## src/rtl/param_write_arbiter.sv

```systemverilog
// Two-requester parameter write arbiter with round-robin grant, post-write holdoff and shadow copy.
// Optional duplicate-write suppression is enabled with the PARAM_WRITE_DEDUP_EN macro.
module param_write_arbiter #(
    parameter int VALUE_WIDTH    = 16,
    parameter int HOLDOFF_CYCLES = 4
) (
    input  logic                   clk,
    input  logic                   rst_n,
    input  logic                   a_valid,
    input  logic [2:0]             a_addr,
    input  logic [VALUE_WIDTH-1:0] a_value,
    output logic                   a_ready,
    input  logic                   b_valid,
    input  logic [2:0]             b_addr,
    input  logic [VALUE_WIDTH-1:0] b_value,
    output logic                   b_ready,
    output logic                   wr_valid,
    output logic [2:0]             wr_addr,
    output logic [VALUE_WIDTH-1:0] wr_value,
    output logic                   wr_src,
    input  logic                   wr_ready,
    input  logic [2:0]             rd_addr,
    output logic [VALUE_WIDTH-1:0] rd_value,
    output logic [7:0]             drop_count
);
    typedef enum logic [1:0] {
        IDLE  = 2'd0,
        ISSUE = 2'd1,
        HOLD  = 2'd2
    } state_t;

    // The counter is loaded with one less than the holdoff so HOLD lasts exactly HOLDOFF_CYCLES.
    localparam logic [7:0] HOLD_LOAD = (HOLDOFF_CYCLES == 0) ? 8'd0 : 8'(HOLDOFF_CYCLES - 1);

    state_t                 state_r;
    state_t                 state_s;
    logic                   ptr_b_r;
    logic [7:0]             hold_cnt_r;
    logic [VALUE_WIDTH-1:0] shadow_r [8];
    logic                   grant_a_s;
    logic                   grant_b_s;
    logic                   grant_s;
    logic                   dup_s;
    logic                   handshake_s;
    logic [2:0]             sel_addr_s;
    logic [VALUE_WIDTH-1:0] sel_value_s;

    // Grant selection: only in IDLE, pointer breaks ties.
    always_comb begin
        grant_a_s = 1'b0;
        grant_b_s = 1'b0;
        if (state_r == IDLE) begin
            if (a_valid && (!b_valid || !ptr_b_r)) begin
                grant_a_s = 1'b1;
            end else if (b_valid) begin
                grant_b_s = 1'b1;
            end else begin
                grant_a_s = 1'b0;
            end
        end else begin
            grant_b_s = 1'b0;
        end
    end

    assign grant_s     = grant_a_s | grant_b_s;
    assign sel_addr_s  = grant_b_s ? b_addr : a_addr;
    assign sel_value_s = grant_b_s ? b_value : a_value;
    assign handshake_s = (state_r == ISSUE) && wr_ready;
    assign a_ready     = rst_n & grant_a_s;
    assign b_ready     = rst_n & grant_b_s;
    assign rd_value    = shadow_r[rd_addr];

`ifdef PARAM_WRITE_DEDUP_EN
    logic [7:0] shadow_valid_r;
    logic [7:0] drop_count_r;

    assign dup_s      = grant_s && shadow_valid_r[sel_addr_s] && (shadow_r[sel_addr_s] == sel_value_s);
    assign drop_count = drop_count_r;

    // Shadow-valid tracking and saturating count of suppressed duplicates.
    always_ff @(posedge clk) begin
        if (!rst_n) begin
            shadow_valid_r <= 8'd0;
            drop_count_r   <= 8'd0;
        end else begin
            if (handshake_s) begin
                shadow_valid_r[wr_addr] <= 1'b1;
            end
            if (dup_s && (drop_count_r != 8'hFF)) begin
                drop_count_r <= drop_count_r + 8'd1;
            end
        end
    end
`else
    assign dup_s      = 1'b0;
    assign drop_count = 8'd0;
`endif

    // Next-state logic; a suppressed duplicate leaves the FSM in IDLE.
    always_comb begin
        state_s = state_r;
        case (state_r)
            IDLE: begin
                if (grant_s && !dup_s) begin
                    state_s = ISSUE;
                end else begin
                    state_s = IDLE;
                end
            end
            ISSUE: begin
                if (wr_ready) begin
                    state_s = (HOLDOFF_CYCLES == 0) ? IDLE : HOLD;
                end else begin
                    state_s = ISSUE;
                end
            end
            HOLD: begin
                if (hold_cnt_r == 8'd0) begin
                    state_s = IDLE;
                end else begin
                    state_s = HOLD;
                end
            end
            default: state_s = IDLE;
        endcase
    end

    // State register.
    always_ff @(posedge clk) begin
        if (!rst_n) begin
            state_r <= IDLE;
        end else begin
            state_r <= state_s;
        end
    end

    // Write channel, pointer, holdoff counter and shadow bank.
    always_ff @(posedge clk) begin
        if (!rst_n) begin
            wr_valid   <= 1'b0;
            wr_addr    <= 3'd0;
            wr_value   <= '0;
            wr_src     <= 1'b0;
            ptr_b_r    <= 1'b0;
            hold_cnt_r <= 8'd0;
            for (int i = 0; i < 8; i++) begin
                shadow_r[i] <= '0;
            end
        end else begin
            if (grant_s) begin
                ptr_b_r <= grant_a_s;
            end
            if (grant_s && !dup_s) begin
                wr_valid <= 1'b1;
                wr_addr  <= sel_addr_s;
                wr_value <= sel_value_s;
                wr_src   <= grant_b_s;
            end else if (handshake_s) begin
                wr_valid <= 1'b0;
            end
            if (handshake_s) begin
                shadow_r[wr_addr] <= wr_value;
                hold_cnt_r        <= HOLD_LOAD;
            end else if ((state_r == HOLD) && (hold_cnt_r != 8'd0)) begin
                hold_cnt_r <= hold_cnt_r - 8'd1;
            end
        end
    end
endmodule

```

## config.mk

```make
export PLATFORM = ihp-sg13g2
export DESIGN_NAME = param_write_arbiter
export DESIGN_NICKNAME = d
export VERILOG_FILES = /design/src/rtl/param_write_arbiter.sv
export SDC_FILE = /design/constraint.sdc
export NUM_CORES = 1
export LEC_CHECK = 0
export BUFFER_PORTS_ARGS = -buffer_cell sg13g2_buf_2
export CORE_ASPECT_RATIO = 2
export CORE_UTILIZATION = 40
export CTS_BUF_LIST = sg13g2_buf_8
export CTS_CLUSTER_DIAMETER = 40
export DETAILED_ROUTE_END_ITERATION = 8
export GPL_ROUTABILITY_DRIVEN = 0
export SYNTH_ARGS = -nofsm -noshare
export SYNTH_HDL_FRONTEND = slang
export SYNTH_SLANG_ARGS = --single-unit
```

## constraint.sdc

```tcl
create_clock -name clk -period 1.93 [get_ports clk]
set_clock_uncertainty 0.1 [all_clocks]
set_input_delay 0.386 -clock clk [delete_from_list [all_inputs] [get_ports clk]]
set_output_delay 0.386 -clock clk [all_outputs]
set_load 0.02 [all_outputs]
```

==> metrics list, run 1 <==
- Final setup vio count: 0
- Leading post-synthesis cells by cell area: dfrbpq_1, nand2_1, mux4_1
- Summed over its instances, the top area cell type makes up 53.1% of the synthesized netlist area.
* Number of buffers created by CTS: 49
* Overall track demand over capacity in global routing: 7.83%
* Max-cap violations: 0
- Counting every instance in the synthesized netlist gives 819.
* Leading area contributor after synthesis: dfrbpq_1
- Average instance area after synthesis: 18.0 um2
* Cell at the root of the clock tree: buf_8
- At the end of the flow the core is filled with cells to 49.1%.
- DIE WIDTH: 171 um
- Grt ovf: 0
- RSZ-0062 raised after global routing: no
- Biggest cell delay along the critical path: 0.22 ns
- Die area: 52400 um2
* First-pass iteration count of the detailed router: 4
* Final max-slew violation count: 0
* Pins over their fanout limit: 1
* Fill cell total of the finished layout: 2142
- Entering global routing, the biggest net connects 17 pins.
* Detailed-routed wire length on Metal3: 11000 um
* NumNets Final: 1183
* Metal4 routed WL: 2030 um
* List of cells traversed by the critical path: buf_2 -> buf_8 -> buf_2 -> mux4_1 -> mux2_1 -> buf_2
- Counting flops and latches in the post-synthesis netlist gives 160.
* Buffers and inverters on the worst path: 4
* Cell row count: 71
- After clock tree synthesis, the clock-pin slew on the worst setup and hold paths is 0.03 ns.
- The run finished, with violations left.
* Critical path's top delay family: buffers and inverters
- Power spread over the standard cell area amounts to 446 nW/um2.
- At the pin with the least slew margin, the transition time is 0.280 ns.
- The completed layout was analyzed and its total power is 0.00794 W.
- Violations in the final reports: fanout limit
- The final layout contains routed wiring with a total length of 29900 um.
- Data on the critical path arrives at its endpoint at 1.23 ns.
- The worst setup path is of the in2out kind.
- Worst-skew pair later-pin latency: 0.30 ns
- Number of buffers between clock root and the deepest sink: 3
- The min-delay analysis places its worst path in the category in2reg.
- The clock tree synthesis step divided the H-tree into 5 levels.
- Vias per inst: 5.54
- During placement, the flow inserted port buffers numbering 84.
* Sequential share of the synthesized area: 53.1%
* Number of global-route vias before repair: 6426
- Cell types with the highest counts after synthesis: nand2_1, dfrbpq_1, o21ai_1
- Area used by multi-input combinational logic: 5890 um2
- Yosys instantiated no cell more often than nand2_1.
- The detail route stage leaves a number of antenna-violating nets equal to 0.
- Initial cell density of the core: 40.7%
* FF/Latch Area: 7840 um2
- The HPWL after detailed placement is 23600 um.
- Relative to the synthesized area, the layout overhead comes to 20.7%.
* WL/cell: 26.4 um
- TritonCTS sink count: 160
- Number of antenna violations at the first check in global routing: 0
- For this block, wires on Metal2 add up to 16900 um.
- For this design, the CTS-stage hold fixing added 0 buffers.
* Post-Route Setup TNS: 0 ns
* I/O pin count: 93
- Clock period minus worst slack: 1.71 ns
- Proportion of layout cells with a drive suffix above 1: 15.9%
- Diode insertion count for antenna repair: 0
- Based on the critical path, the design can be clocked at up to 584 MHz.
- For this block, the via count after detailed routing is 6283.
* Peak supply drop: 0.0170 V
- Setup Fix Bufs, Post-CTS: 0
* Area of the placeable core: 36300 um2
- For this run, the number of Yosys warnings is 1.
- After synthesis, the netlist uses 32 different library cells.
- Prevailing post-synth register cell: dfrbpq_1
* Clock tree from TritonCTS: done
- From bottom edge to top edge, the die measures 307 um.
- Worst EP required: 1.44 ns
- Post-cts gate resize count: 0
- By instance count, the cell type seen most on the critical path is buf_2.
* Tcrit/Tclk final: 88.8%
- TAP cells: 0
- The slowest stage of the critical path belongs to the cell mux4_1.
- The worst setup path is captured at a primary output.
- Remaining max-slew budget at the tightest pin: 88.8%
- The first global-routing pass estimated 45200 um of wire.
- Along the worst path, the maximum fanout reaches 6.
* Post-detailed-route DRC marker count: 0
- Drt initial violations: 309
* Kind of start point of the critical path: primary input
- Summed over all cells, the static leakage comes to 1240 nW.
- The number of failing hold endpoints at the final stage came to 0.
- The cell area that synthesis handed to floorplanning was 14800 um2.
worst reg2reg max path: cells and delay by family (launching register included):
kind / cells / stage delay, ns
flops: 1 / 0.23
compound gates: 1 / 0.05
simple gates: 3 / 0.42
buf+inv: 3 / 0.58
path summary, 6_finish.rpt:
check / startpoint / to / slack, ns / depth (start not counted)
worst min register to register: shadow_r[5][13] / shadow_r[5][13] / 0.19 / 2
worst min-delay path: a_value[6] / wr_value[6] / 0.14 / 3
worst max register to register: state_r[1] / shadow_r[4][5] / 0.42 / 7
worst max-delay path: rd_addr[2] / rd_value[9] / 0.22 / 6
logic make-up (layout without fill, tap and decap cells):
| logic type | count (synthesis) | in the layout | share of synthesized area (%) |
|---|---|---|---|
| compound gates | 171 | 171 | 10.7 |
| xor+xnor | 1 | 1 | 0.0983 |
| buf+inv | 91 | 241 | 6.98 |
| flops | 160 | 160 | 53.1 |
| mux | 48 | 48 | 10.2 |
| other cells | 2 | 168 | 0.0983 |
| simple gates | 346 | 346 | 18.8 |
registers in the layout, summed over array words and instances, names as in the netlist:
signal and cells:
hold_cnt_r 8, ptr_b_r 1, shadow_r 128, state_r 2, wr_addr 3, wr_src 1
wr_valid 1, wr_value 16
placed cells by master (no fill, tap or decap), types with 3 or more instances in the layout:
| cell | synthesis | routed |
|---|---|---|
| nor4_1 | 3 | 3 |
| nand3b_1 | 4 | 4 |
| tielo | 1 | 8 |
| nor4_2 | 5 | 5 |
| dfrbpq_1 | 160 | 160 |
| mux4_1 | 32 | 32 |
| a21oi_1 | 19 | 19 |
| tiehi | 1 | 160 |
| and2_1 | 4 | 4 |
| nor2_1 | 7 | 7 |
| buf_8 | 13 | 58 |
| o21ai_1 | 134 | 134 |
| buf_1 | 44 | 80 |
| nand3_1 | 3 | 3 |
| nand2_1 | 284 | 284 |
| nand2_2 | 14 | 14 |
| inv_1 | 5 | 5 |
| a22oi_1 | 18 | 18 |
| buf_2 | 25 | 96 |
| and3_1 | 3 | 3 |
| nor3_2 | 5 | 5 |
| mux2_1 | 16 | 16 |
| nand2b_1 | 4 | 4 |
report_power, final:
part	internal, W	switching (W)
registers	0.00458	0.0000361
logic	0.000192	0.000287
clock network	0.00186	0.000991
stage by stage:
step,setup WS (ns),cells,hold slack [ns],area [um2]
final,0.217,1135,0.137,17800
after CTS,0.211,1135,0.110,17800
after global placement,0.205,1086,0.182,16700
after global routing,0.137,1135,0.101,17800
after floorplan,0.250,985,0.171,16000
after detailed placement,0.211,1086,0.186,16700
final cells by class:
type,instances,share of cell area (%)
clock buffers,49,6.49
inverters,5,0.153
multi-input cells,566,33.0
flip-flops and latches,160,44.0
tie cells,168,6.84
repair buffers,187,9.50
metal layers:
metal,vias up,GRT usage (%),part of all wire [%]
Metal5,-,0,0
Metal4,0,1.17,6.8
Metal3,149,10.2,37
Metal2,2735,21.1,56
Metal1,3399,-,-
(Power assumes the default switching activity.)
==> inputs of run 2 (changes only) <==
- CAP_MARGIN: not set -> 20
- RECOVER_POWER: not set -> 50
==> run 2 against run 1 <==
The flow still finishes with violations (fanout limit). Final cell count stayed put. Power is 0.22% lower. Cell area is 1.1% lower. Count of clock-buffer cells in the layout stayed put. Worst setup slack hardly changed. Via count is 0.64% higher. Sequential share of layout area is 0.49 points higher. Sequential power hardly changed. Critical path type unchanged. Largest cell class unchanged. Largest power group unchanged.
==> metrics list, run 2 (synthesis gave the netlist of run 1 again) <==
- I/O pin count: 93
- Type of the worst min-delay path: in2reg
- Data arrival time of the critical path: 1.23 ns
- The worst setup path is of the in2out kind.
* DP Cell Count: 1086
- After detailed routing, the number of remaining DRC violations is 0.
- At the pin with the least slew margin, the transition time is 0.488 ns.
- Largest Register: shadow_r
* Number of global-route vias before repair: 6426
- Grt ovf: 0
- Clock tree from TritonCTS: done
- Highest Clock Rate: 584 MHz
* Die area: 52400 um2
- Cell at the root of the clock tree: buf_8
- Of the cells placed in the final design, the portion with a size suffix greater than 1 is 12.5%.
- The routed design has 29900 um of wire.
* Filler-free cell count of the finished design: 1135
- Final setup vio count: 0
- Via total after detailed routing: 6323
- In the post-route analysis, the smallest setup slack over all paths is 0.217 ns.
- Highest net fanout along the worst path: 6
- Critical Path Sink Type: primary output
- Die height: 307 um
- The clock passes through at most 3 buffers.
- Buffers added to address setup during post-CTS repair amount to 0.
- The design received a total of 0 well taps at floorplan.
* WL/cell: 26.4 um
- Count of port buffers added during placement: 84
- Post-cts gate resize count: 0
* Post-Route Setup TNS: 0 ns
* Area of the placeable core: 36300 um2
- In this run the static leakage power is 1240 nW.
- Buffers inserted during clock tree synthesis total 49.
- The worst setup path is launched from a primary input.
- TritonCTS sink count: 160
- Violations in the final reports: fanout limit
- Worst EP required: 1.44 ns
- Pin count of the biggest net entering global routing: 17
* Overall track demand over capacity in global routing: 7.83%
- The number of hold buffers added after CTS was 0.
- Subtracting the final worst setup slack from the clock period gives 1.71 ns.
- Summing all non-filler instances in the final layout gives an area of 17600 um2.
- H-tree depth: 5
- Area overhead of the layout relative to synthesis: 19.3%
- Remaining max-slew budget at the tightest pin: 80.5%
- Antenna-violating nets left: 0
- Tcrit/Tclk final: 88.7%
- The later pin in the worst-skew pair is clocked with a latency of 0.30 ns.
- Diode insertion count for antenna repair: 0
* NumNets Final: 1183
- In the final layout, the registers with the most flip-flops are shadow_r (128), wr_value (16), hold_cnt_r (8).
* Wire length of the first global-routing pass: 45200 um
- The filler cells instantiated in the layout total 2172.
- The number of antenna violations at the first check in global routing is 0.
- Leaving out fill and tap cells, the most frequent cell in the layout is nand2_1.
- OpenSTA, run right after detailed placement, puts the worst setup slack at 0.211 ns.
* First-pass iteration count of the detailed router: 5
- The wire-length estimate of the detail-placed layout is 23600 um.
- The max-fanout violation count came to 1.
- The run finished, with violations left.
- Placed Instance Area: 16700 um2
* DIE WIDTH: 171 um
- For this configuration, the core starts out at a cell density of 40.7%.
- The register with the most flip-flops in the layout has 128 of them.
- Final max-slew violation count: 0
- RSZ-0062 raised after global routing: no
* Cell row count: 71
* Max-cap violations: 0
- Clock edge transition at the registers on the reported setup and hold paths: 0.03 ns
- Across all hold checks on the routed design, the worst slack comes to 0.137 ns.
- Across the VDD grid, the largest voltage drop is 0.0170 V.
- Power density over the cells: 450 nW/um2
- The top cell types in the final layout, fill and taps aside, are nand2_1, dfrbpq_1, tiehi.
- Vias per inst: 5.57
* Drt initial violations: 325
- The number of failing hold endpoints at the final stage came to 0.
-- run 2: changes by cell type in the layout (fill, tap and decap cells not counted) --
cell,before,now
buf_8,58,54
nor4_1,3,7
nor3_2,5,0
buf_1,80,110
nor3_1,2,7
buf_4,2,1
nor4_2,5,1
buf_2,96,71
-- run 2: worst paths after layout --
check,startpoint,depth (start not counted),slack [ns],to
max,rd_addr[2],6,0.22,rd_value[9]
min reg2reg,shadow_r[5][13],2,0.19,shadow_r[5][13]
max reg2reg,state_r[1],7,0.26,shadow_r[4][5]
min,a_value[6],3,0.14,wr_value[6]
-- run 2: metrics by stage --
stage / util [%] / total power [W]
final: 48.5 / 0.00792
after global routing: 48.5 / 0.00816
after CTS: 49.1 / 0.00797
after detailed placement: 45.9 / 0.00513
after global placement: 45.9 / 0.00513
after floorplan: - / 0.00502
-- run 2: area by class of cell --
cell class | count | area, um2 | area share, %
inverter | 5 | 27.2 | 0.154
tie | 168 | 1220 | 6.92
timing repair buffer | 187 | 1570 | 8.94
clock buffer | 49 | 1160 | 6.56
multi-input combinational | 566 | 5810 | 32.9
sequential | 160 | 7840 | 44.5
-- run 2: routing by layer --
layer	up-vias	GRT usage [%]	routed length (um)	share of wire, %
Metal1	3399	-	-	-
Metal2	2756	21.1	16700	56
Metal3	166	10.2	11000	37
Metal4	2	1.17	2180	7.3
Metal5	-	0	31	0.10
-- run 2: report_power, final --
group	total, W	switching, W	internal [W]
clock	0.00285	0.000991	0.00186
sequential	0.00461	0.0000342	0.00458
combinational	0.000464	0.000284	0.000181
-- run 2: critical path, cell delays in order --
cell and delay (ns):
buf_2 0.14, buf_8 0.13, buf_2 0.10, mux4_1 0.22, mux2_1 0.13, buf_2 0.11
